$ cat src/rtl/swap_seq.sv
// Sequencer that issues a counted series of one-cycle swap requests to a swap unit,
// waits for each to complete, and flags a timeout if the unit never acknowledges.
module swap_seq #(
  parameter int CNT_W = 4,
  parameter int TMO   = 7
) (
  input  logic             ck,
  input  logic             rst,
  input  logic             start,
  input  logic [CNT_W-1:0] n,
  input  logic             done_in,
  output logic             w,
  output logic             busy,
  output logic             finished,
  output logic             err,
  output logic [CNT_W-1:0] completed
);

  // Counter only has to reach TMO-1, the value at which the last permitted ACK cycle ends.
  localparam int TW = (TMO < 2) ? 1 : $clog2(TMO);

  typedef enum logic [1:0] {
    IDLE,
    REQ,
    ACK,
    WAIT
  } state_t;

  state_t           state;
  state_t           state_nx;
  logic             w_nx;
  logic             fin_nx;
  logic             err_nx;
  logic [CNT_W-1:0] cmp_nx;
  logic [CNT_W-1:0] n_lat;
  logic [CNT_W-1:0] n_nx;
  logic [TW-1:0]    tmo_cnt;
  logic [TW-1:0]    tmo_nx;

  always_ff @(posedge ck) begin
    if (!rst) begin
      state     <= IDLE;
      w         <= 1'b0;
      finished  <= 1'b0;
      err       <= 1'b0;
      completed <= '0;
      tmo_cnt   <= '0;
    end else begin
      state     <= state_nx;
      w         <= w_nx;
      finished  <= fin_nx;
      err       <= err_nx;
      completed <= cmp_nx;
      tmo_cnt   <= tmo_nx;
    end
  end

  // The latched request length only matters once a sequence is running.
  always_ff @(posedge ck) begin
    n_lat <= n_nx;
  end

  always_comb begin
    state_nx = state;
    fin_nx   = 1'b0;
    err_nx   = err;
    cmp_nx   = completed;
    n_nx     = n_lat;
    tmo_nx   = tmo_cnt;

    case (state)
      IDLE: begin
        if (start) begin
          err_nx = 1'b0;
          cmp_nx = '0;
          if (n != '0) begin
            n_nx     = n;
            state_nx = REQ;
          end else begin
            fin_nx = 1'b1;
          end
        end
      end

      REQ: begin
        state_nx = ACK;
        tmo_nx   = '0;
      end

      ACK: begin
        if (!done_in) begin
          state_nx = WAIT;
        end else if (tmo_cnt == TW'(TMO - 1)) begin
          err_nx   = 1'b1;
          state_nx = IDLE;
        end else begin
          tmo_nx = tmo_cnt + TW'(1);
        end
      end

      WAIT: begin
        if (done_in) begin
          cmp_nx = completed + CNT_W'(1);
          if (cmp_nx == n_lat) begin
            state_nx = IDLE;
            fin_nx   = 1'b1;
          end else begin
            state_nx = REQ;
          end
        end
      end

      default: state_nx = IDLE;
    endcase

    // w is registered from the next state, so it is high exactly while in REQ.
    w_nx = (state_nx == REQ);
  end

  assign busy = (state != IDLE);

endmodule

$ cat config.mk
export PLATFORM = ihp-sg13g2
export DESIGN_NAME = swap_seq
export DESIGN_NICKNAME = d
export VERILOG_FILES = /design/src/rtl/swap_seq.sv
export SDC_FILE = /design/constraint.sdc
export NUM_CORES = 1
export LEC_CHECK = 0
export ABC_AREA = 1
export BUFFER_PORTS_ARGS = -buffer_cell sg13g2_buf_4
export CORE_UTILIZATION = 30
export CTS_BUF_LIST = sg13g2_buf_4
export CTS_CLUSTER_DIAMETER = 40
export DETAILED_ROUTE_END_ITERATION = 8
export SYNTH_ARGS = -nofsm -noshare
export SYNTH_HDL_FRONTEND = slang
export SYNTH_SLANG_ARGS = --single-unit
$ cat constraint.sdc
create_clock -name ck -period 1 [get_ports ck]
set_clock_uncertainty 0.15 [all_clocks]
set_input_delay 0.15 -clock ck [delete_from_list [all_inputs] [get_ports ck]]
set_output_delay 0.15 -clock ck [all_outputs]
set_load 0.1 [all_outputs]
# Word level (Yosys, flattened, before mapping)
# Index checks and enable logic that the tools add are counted.
[word_totals]
output_inout_bits = 8
wordCells = 52
register_bits = 16
inputBits = 8
[classes]
eq_ne = 11
reduce_logical = 10
n_addsub = 2
muxes = 22
[ops]
columns = ["cell", "n"]
rows = [
  ["2-bit two-way mux", 5],
  ["2-bit inequality test, second input constant", 5],
  ["3-bit AND reduction", 3],
  ["1-bit two-way mux", 8],
  ["4-bit two-way mux", 2],
  ["2-bit one-hot mux with 4 select lines", 1],
  ["4-bit one-hot mux with 2 select lines", 1],
  ["2-bit nonzero test", 4],
  ["3-bit two-way mux", 2],
  ["3-bit one-hot mux with 2 select lines", 1],
  ["4-bit by 1-bit adder with 4-bit output, second input constant", 1],
  ["2-bit by 1-bit == test with 1-bit output, second input constant", 2],
  ["2-bit == test, second input constant", 2],
  ["4-bit == test", 1],
  ["1-bit one-hot mux with 2 select lines", 2],
  ["4-bit AND reduction", 1],
  ["4-bit nonzero test", 1],
  ["3-bit by 1-bit adder with 3-bit output, second input constant", 1],
  ["3-bit == test, second input constant", 1],
  ["2-bit logical NOT", 1],
]

# Depth between registers and ports, before layout
# Gate-level depths: netlist of the first run.
[depth]
ltp_word = 6
ltp_mapped = 11
depth_no_buf = 11

# Least setup slack after synthesis of the first run
# Ideal clock, no wire load.
[synth_timing]
path_kind = "register to register"
from = "reg completed[0]"
to = "reg w"
t_arrival_ns = 1.164
stages_incl_launch_ff = 11
setup_ns = 0.118
setup_slack_ns = -0.433
t_required_ns = 0.732
cell_sequence = "dfrbpq_1 -> nand3_1 -> nand2_2 -> nand2_2 -> nand2_2 -> nand2_2 -> nand2_2 -> nand2_2 -> nand2_2 -> nand2_2 -> nor2b_2"
[synth_between]
elab_chain_len = 6
[synth_lines]
columns = ["element", "line", "source"]
rows = [
  ["start, declared", "16", "output logic [CNT_W-1:0] completed"],
  ["start signal, assigned", "53", "completed <= cmp_nx;"],
  ["4-bit by 1-bit adder with 4-bit output", "103", "cmp_nx = completed + CNT_W'(1);"],
  ["4-bit == test", "104", "if (cmp_nx == n_lat) begin"],
  ["1-bit two-way mux", "104", ""],
  ["2-bit two-way mux", "102", "if (done_in) begin"],
  ["2-bit one-hot mux with 4 select lines", "71", "case (state)"],
  ["2-bit by 1-bit == test with 1-bit output", "117", "w_nx = (state_nx == REQ);"],
  ["end signal, assigned", "50", "w <= w_nx;"],
  ["end, declared", "12", "output logic w,"],
]
# Every way passes these cells.
# A chain may end at the register's enable or synchronous reset.

# Final worst setup path of the first run
[layout_timing]
from = "reg completed[0]"
to = "reg finished"
[layout_between]
elab_chain_len = 5
[layout_lines]
columns = ["element", "line", "source"]
rows = [
  ["4-bit by 1-bit adder with 4-bit output", "103", ""],
  ["4-bit == test", "104", ""],
  ["1-bit two-way mux", "104", ""],
  ["1-bit two-way mux", "102", ""],
  ["1-bit one-hot mux with 2 select lines", "71", ""],
  ["end signal, assigned", "51", "finished <= fin_nx;"],
  ["end, declared", "14", "output logic finished,"],
]
# Every way passes these cells.

==> results of run 1 <==
==> cell families after synthesis <==
group                     Yosys count
DFF                                16
other                               1
buffers and inverters              17
and+or+nand+nor                    67
xor gates and xnor gates            1
AOI/OAI and AO/OA                  16
==> placed cells by master, fill, tap and decap left out, types with 2 or more instances in the layout <==
cell            n
a21oi_1         6
a21oi_2         2
buf_1          40
buf_2           4
buf_4          21
dfrbpq_1        9
dfrbpq_2        7
dlygate4sd3_1   3
inv_1          17
inv_2           2
nand2_1        20
nand2_2        15
nand2b_1        2
nand3_1         9
nand4_1         2
nor2_1          7
nor2_2          5
nor2b_2         2
nor3_2          2
o21ai_1         7
tiehi          16
==> state kept, by name (all words and copies together) (netlist names) <==
signal	cells
completed	4
err	1
finished	1
n_lat	4
state	2
tmo_cnt	3
w	1
==> area by class of cell <==
type                    count  area, um^2
inverters                  17         102
clock inverters             3        16.3
repair buffers             63         608
flip-flops and latches     16         797
fillers                   325        2800
clock buffers               5        72.6
multi-input cells          84         797
tie cells                  16         116
==> power by group through the flow <==
stage                     sequential (uW)  clock (uW)  combinational [uW]
final                                1000         359                 386
after global routing                 1010         402                 422
after CTS                            1000         369                 366
after detailed placement             1010           0                 356
after global placement               1010           0                 352
after floorplan                      1050           0                 201
==> how the worst max path moves through the flow <==
| stage | start | endpoint | slack [ns] |
|---|---|---|---|
| after floorplan | state[0]$_SDFF_PN0_ | w$_SDFF_PN0_ | -0.27 |
| after global placement | completed[0]$_SDFFE_PN0P_ | w$_SDFF_PN0_ | -0.06 |
| after detailed placement | completed[0]$_SDFFE_PN0P_ | w$_SDFF_PN0_ | -0.09 |
| after CTS | completed[0]$_SDFFE_PN0P_ | w$_SDFF_PN0_ | -0.08 |
| after global routing | completed[0]$_SDFFE_PN0P_ | completed[1]$_SDFFE_PN0P_ | -0.20 |
| final | completed[0]$_SDFFE_PN0P_ | finished$_SDFF_PN0_ | -0.12 |
==> worst register-to-register path, delay by kind of cell, from the launching register on <==
kind	cells	stage delay, ns
AO/OA/AOI/OAI	1	0.08
buffers and inverters	2	0.16
flip-flops	1	0.22
AND/OR/NAND/NOR	5	0.39
==> layer usage <==
metal | share of wire | vias up | global-route usage
Metal1 | - | 544 | -
Metal4 | 0.044 | 0 | 0.00444
Metal2 | 0.56 | 389 | 0.108
Metal5 | 0 | - | 0
Metal3 | 0.40 | 21 | 0.0615
==> through the flow <==
step                worst slack (ns)  TNS [ns]  area [um^2]   util
finish                        -0.122    -0.637         2510  0.472
global route                  -0.198     -1.27         2510  0.472
CTS                          -0.0774    -0.362         2420  0.456
detailed placement           -0.0871    -0.231         2210  0.416
global placement             -0.0612    -0.176         2210  0.416
floorplan                     -0.272     -1.76         1770      -
==> timing repair <==
action | CTS | global route
setup buffers | 14 | 4
endpoints found under the setup margin | 4 | 14
endpoints found under the hold margin | 4 | 2
gates resized for setup | 6 | 7
pin swaps | 13 | 14
==> flow_summary.yaml, run 1 <==
floorplanning:
  core_area_um2: 5310
  die_x_um: 109
  die_h_um: 109
  rows: 19
  taps: 0
  ios: 16
  start_util: 0.312
  die-area_um2: 11900
drt:
  wl_metal4_um: 145
  wirelength_mm: 3.28
  wl_per_cell_um: 16.1
  vias: 954
  viasPerCell: 4.68
  drt-initial-drc-count: 50
  metal2_length_mm: 1.82
  ant_nets: 0
  drc: 0
  dr.pass1.iters: 4
  wl_metal3_mm: 1.31
finish:
  antenna_cells: 0
  nNetsFinal: 211
  drive_gt1_frac: 0.304
  area_growth_pct: 51.5
  final_cells: 204
sta:
  timing.final.ws_setup_ns: -0.122
  slew_viol_final: 0
  timing.final.crit_share: 1.12
  rsz0062_at_grt: "true"
  worst_hold_slack_ns: 0.0463
  tightest_slew_ns: 0.191
  relSlewSlack: 0.924
  max_freq_mhz: 891
  hold_viol_final: 0
  drv_fanout: 0
  finalSetupViolCount: 8
  period_needed_ns: 1.12
min_path:
  min_path_cells: 3
  hp-class: "input port to flip-flop"
  min_from: "rst"
  hold_end: "finished$_SDFF_PN0_"
critical_path:
  start_kind: "flip-flop"
  cp.required_ns: 0.91
  cp_num_buf_inv: 2
  endpoint_kind: "flip-flop"
  ff2ff_setup_slack_ns: -0.12
  cpPeakStageDelay_ns: 0.22
  crit_family: "simple AND/OR/NAND/NOR gates"
  path_max_fanout: 6
  worst-path-stages: 8
  r2r-start: "completed[0]$_SDFFE_PN0P_"
  crit_chain: "buf_1 -> buf_1 -> nor2_1 -> nor2_1 -> nand3_1 -> nor2_2 -> nand3_1 -> a21oi_2"
  crit_type: "flip-flop to flip-flop"
  r2r_end: "finished$_SDFF_PN0_"
  cp.arrival_ns: 1.03
  crit_slowest_cell: "dfrbpq_2"
  reg2regPathDepth: 8
cts:
  clock_path_buffers: 2
  clock_latency_ns: 0.19
  cts_sinks: 16
  cts.clk_slew.worst_paths_ns: 0.04
  htreeDepth: 2
  root_buffer: "buf_4"
  cts-buffers-inserted: 5
  cts_tree: "done"
global_routing:
  grt-ovfl-total: 0
  grt_pass1_vias: 963
  antenna_found_initial: 0
  track_usage: 0.0417
  grt_pass1_wl_mm: 5.41
  grt_max_degree: 9
yosys:
  yosysWarnings: 1
  syn_inst: 118
  synth_area_per_cell_um2: 14.0
  synth_flop_cell: "dfrbpq_1"
  synth-seq-cells: 16
  synthSimpleGateAreaFrac: 0.363
  synth_comb_area_leader: "simple AND/OR/NAND/NOR gates"
  synth_xor_area_frac: 0.00877
  ys_seq_area_frac: 0.474
  synth.area.top_cells: "dfrbpq_1, nand2_1, nand2_2, inv_1, nand3_1"
  yosysMostFrequentCell: "nand2_1"
  ys_top_cells_by_count: "nand2_1, dfrbpq_1, inv_1"
  synth_mux_area_frac: 0
  synth_top_cell_by_area: "dfrbpq_1"
  synth_top_area_share: 0.474
  ys_types: 21
  synth_compound_area_frac: 0.0899
  syn_area_um2: 1650
power:
  swShare: 0.250
  clkPwrFrac: 0.206
  power.total_uw: 1750
  p_int_uw: 1310
  powerDensity_nw_per_um2: 697
  power.switching_uw: 437
  power.share.sequential: 0.574
  leakage_uw: 0.188
  p_comb_frac: 0.221
  ir_drop_v: 0.00663
placed_design:
  place_inst: 177
  gp_congestion: 0.468
  port_buffers: 15
  hpwl_mm: 2.27
outcome:
  status: "complete, but fails checks"
  violations: "setup timing"
run:
  drv_cap: 0
Power figures use the tool's default switching activity.
==> run 2, diff against run 1 <==
--- a/config.mk
+++ b/config.mk
@@ -6,11 +6,11 @@
 export NUM_CORES = 1
 export LEC_CHECK = 0
 export ABC_AREA = 1
-export BUFFER_PORTS_ARGS = -buffer_cell sg13g2_buf_4
 export CORE_UTILIZATION = 30
 export CTS_BUF_LIST = sg13g2_buf_4
 export CTS_CLUSTER_DIAMETER = 40
 export DETAILED_ROUTE_END_ITERATION = 8
+export DONT_BUFFER_PORTS = 1
 export SYNTH_ARGS = -nofsm -noshare
 export SYNTH_HDL_FRONTEND = slang
 export SYNTH_SLANG_ARGS = --single-unit
==> run 2 against run 1 <==
Non-clock buffer count is 9 lower. Highest routed layer unchanged. Count of clock-buffer cells in the layout unchanged. Critical path depth rose by 2. Routed wire length about the same. Largest cell class unchanged. Utilization is 1.3 points lower. Worst hold slack worse by 0.14 ns. Setup slack better by 0.025 ns. The flow finishes with violations (hold timing, setup timing). Via count shrank 1.0%. Sequential share of layout area up 0.82 points. Cell count shrank 4.4%. Sequential power about the same. Die area did not move. Critical path type unchanged.
==> flow_summary.yaml, run 2 (synthesized netlist as in run 1, its figures left out) <==
finish:
  final_common_cell: "buf_1"
  nNetsFinal: 202
  layout_common_cells: "buf_1, nand2_1, inv_1, nand2_2, tiehi"
  fill_cells: 333
  fin_area_um2: 2440
  biggestRegsByFlops: "completed (4), n_lat (4), tmo_cnt (3)"
  area_growth_pct: 47.4
  antenna_cells: 0
  drive_gt1_frac: 0.277
  final_util: 0.459
sta:
  hold_viol_final: 6
  drv_fanout: 0
  finalSetupViolCount: 8
  rsz0062_at_grt: "true"
  tightest_slew_ns: 0.224
  slew_viol_final: 0
  max_freq_mhz: 911
  worst_hold_slack_ns: -0.0976
  timing.final.ws_setup_ns: -0.0974
  period_needed_ns: 1.10
  relSlewSlack: 0.911
  timing.final.crit_share: 1.10
critical_path:
  crit_family: "simple AND/OR/NAND/NOR gates"
  cp.required_ns: 0.92
  cp.arrival_ns: 1.02
  endpoint_kind: "flip-flop"
  path_common_cell: "nand2_2"
  r2r-start: "completed[0]$_SDFFE_PN0P_"
  r2r_end: "w$_SDFF_PN0_"
  start_kind: "flip-flop"
  cpPeakStageDelay_ns: 0.22
  reg2regPathDepth: 10
  crit_slowest_cell: "dfrbpq_2"
  critPathCapture: "w$_SDFF_PN0_"
  crit_path_start: "completed[0]$_SDFFE_PN0P_"
  crit_type: "flip-flop to flip-flop"
  cp_num_buf_inv: 0
  crit_chain: "nand3_1 -> nand2_2 -> nand2_2 -> nand2_2 -> nand2_2 -> nand2_2 -> nand2_2 -> nand2_2 -> nand2_2 -> nor2b_2"
  ff2ff_setup_slack_ns: -0.1
  path_max_fanout: 6
  worst-path-stages: 10
floorplanning:
  rows: 19
  ios: 16
  die_h_um: 109
  die-area_um2: 11900
  start_util: 0.312
  core_area_um2: 5310
  taps: 0
  die_x_um: 109
power:
  power.share.sequential: 0.572
  powerDensity_nw_per_um2: 719
  clkPwrFrac: 0.198
  p_int_uw: 1320
  power.switching_uw: 432
  ir_drop_v: 0.00614
  p_comb_frac: 0.230
  swShare: 0.247
  leakage_uw: 0.192
drt:
  wirelength_mm: 3.28
  viasPerCell: 4.84
  metal2_length_mm: 1.72
  ant_nets: 0
  wl_per_cell_um: 16.8
  wl_metal4_um: 249
  top_layer_used: "Metal4"
  dr.pass1.iters: 4
  wl_metal3_mm: 1.31
  drc: 0
  drt-initial-drc-count: 61
  vias: 944
placed_design:
  hpwl_mm: 2.31
  placed_area_um2: 2050
  port_buffers: 0
  gp_congestion: 0.468
min_path:
  hp-class: "input port to flip-flop"
  min_from: "rst"
cts:
  cts.clk_slew.worst_paths_ns: 0.04
  clock_path_buffers: 2
  cts_sinks: 16
  clock_latency_ns: 0.18
  cts-buffers-inserted: 5
  htreeDepth: 2
  root_buffer: "buf_4"
  cts-hold-fix-buffers: 5
  cts_tree: "done"
global_routing:
  track_usage: 0.0393
  grt-ovfl-total: 0
  antenna_found_initial: 0
  grt_pass1_wl_mm: 5.13
  grt_max_degree: 9
  grt_pass1_vias: 937
run:
  drv_cap: 0
outcome:
  violations: "hold timing, setup timing"
  status: "complete, but fails checks"
run 2: routing by layer:
metal,vias up,global-route usage
Metal3,37,0.0597
Metal4,0,0
Metal1,524,-
Metal2,383,0.103
Metal5,-,0
run 2: final cells by class:
cell class              instances  area [um^2]  share of cell area
flip-flops and latches         16          795               0.326
multi-input cells              84          786               0.322
repair buffers                 54          548               0.225
tie cells                      16          116              0.0476
inverters                      17          105              0.0432
clock buffers                   5         72.6              0.0298
clock inverters                 3         16.3             0.00670
run 2: worst min-delay path by stage:
stage | end | cells after the start | slack [ns]
6_report | w$_SDFF_PN0_ | 2 | -0.1
5_1_grt | state[0]$_SDFF_PN0_ | 2 | -0.10
4_1_cts | w$_SDFF_PN0_ | 2 | -0.1
3_5_place_dp | w$_SDFF_PN0_ | 2 | 0.1
3_3_place_gp | w$_SDFF_PN0_ | 2 | 0.09
2_1_floorplan | w$_SDFF_PN0_ | 2 | 0.09
run 2: through the flow:
stage	total power [uW]	setup TNS [ns]	hold slack (ns)	setup WS, ns	std cells
after floorplan	1250	-1.76	0.0880	-0.272	133
after global placement	1350	-0.207	0.0947	-0.0586	164
after detailed placement	1350	-0.330	0.0973	-0.0941	164
after CTS	1730	-0.328	-0.0991	-0.0808	189
after global routing	1840	-1.27	-0.102	-0.192	195
final	1750	-0.411	-0.0976	-0.0974	195
run 2: power groups by stage:
stage / clock, uW / sequential, uW / combinational, uW
after CTS: 360 / 1000 / 366
after global routing: 391 / 1010 / 440
final: 347 / 1000 / 402
after global placement: 0 / 1010 / 333
after detailed placement: 0 / 1010 / 336
after floorplan: 0 / 1050 / 201
run 2: repair_timing:
action | CTS | global route
pin swaps | 8 | 5
setup buffers | 12 | 8
hold endpoints to repair | 11 | 6
gates resized for setup | 7 | 9
cloned | 0 | 0
endpoints found under the setup margin | 6 | 17
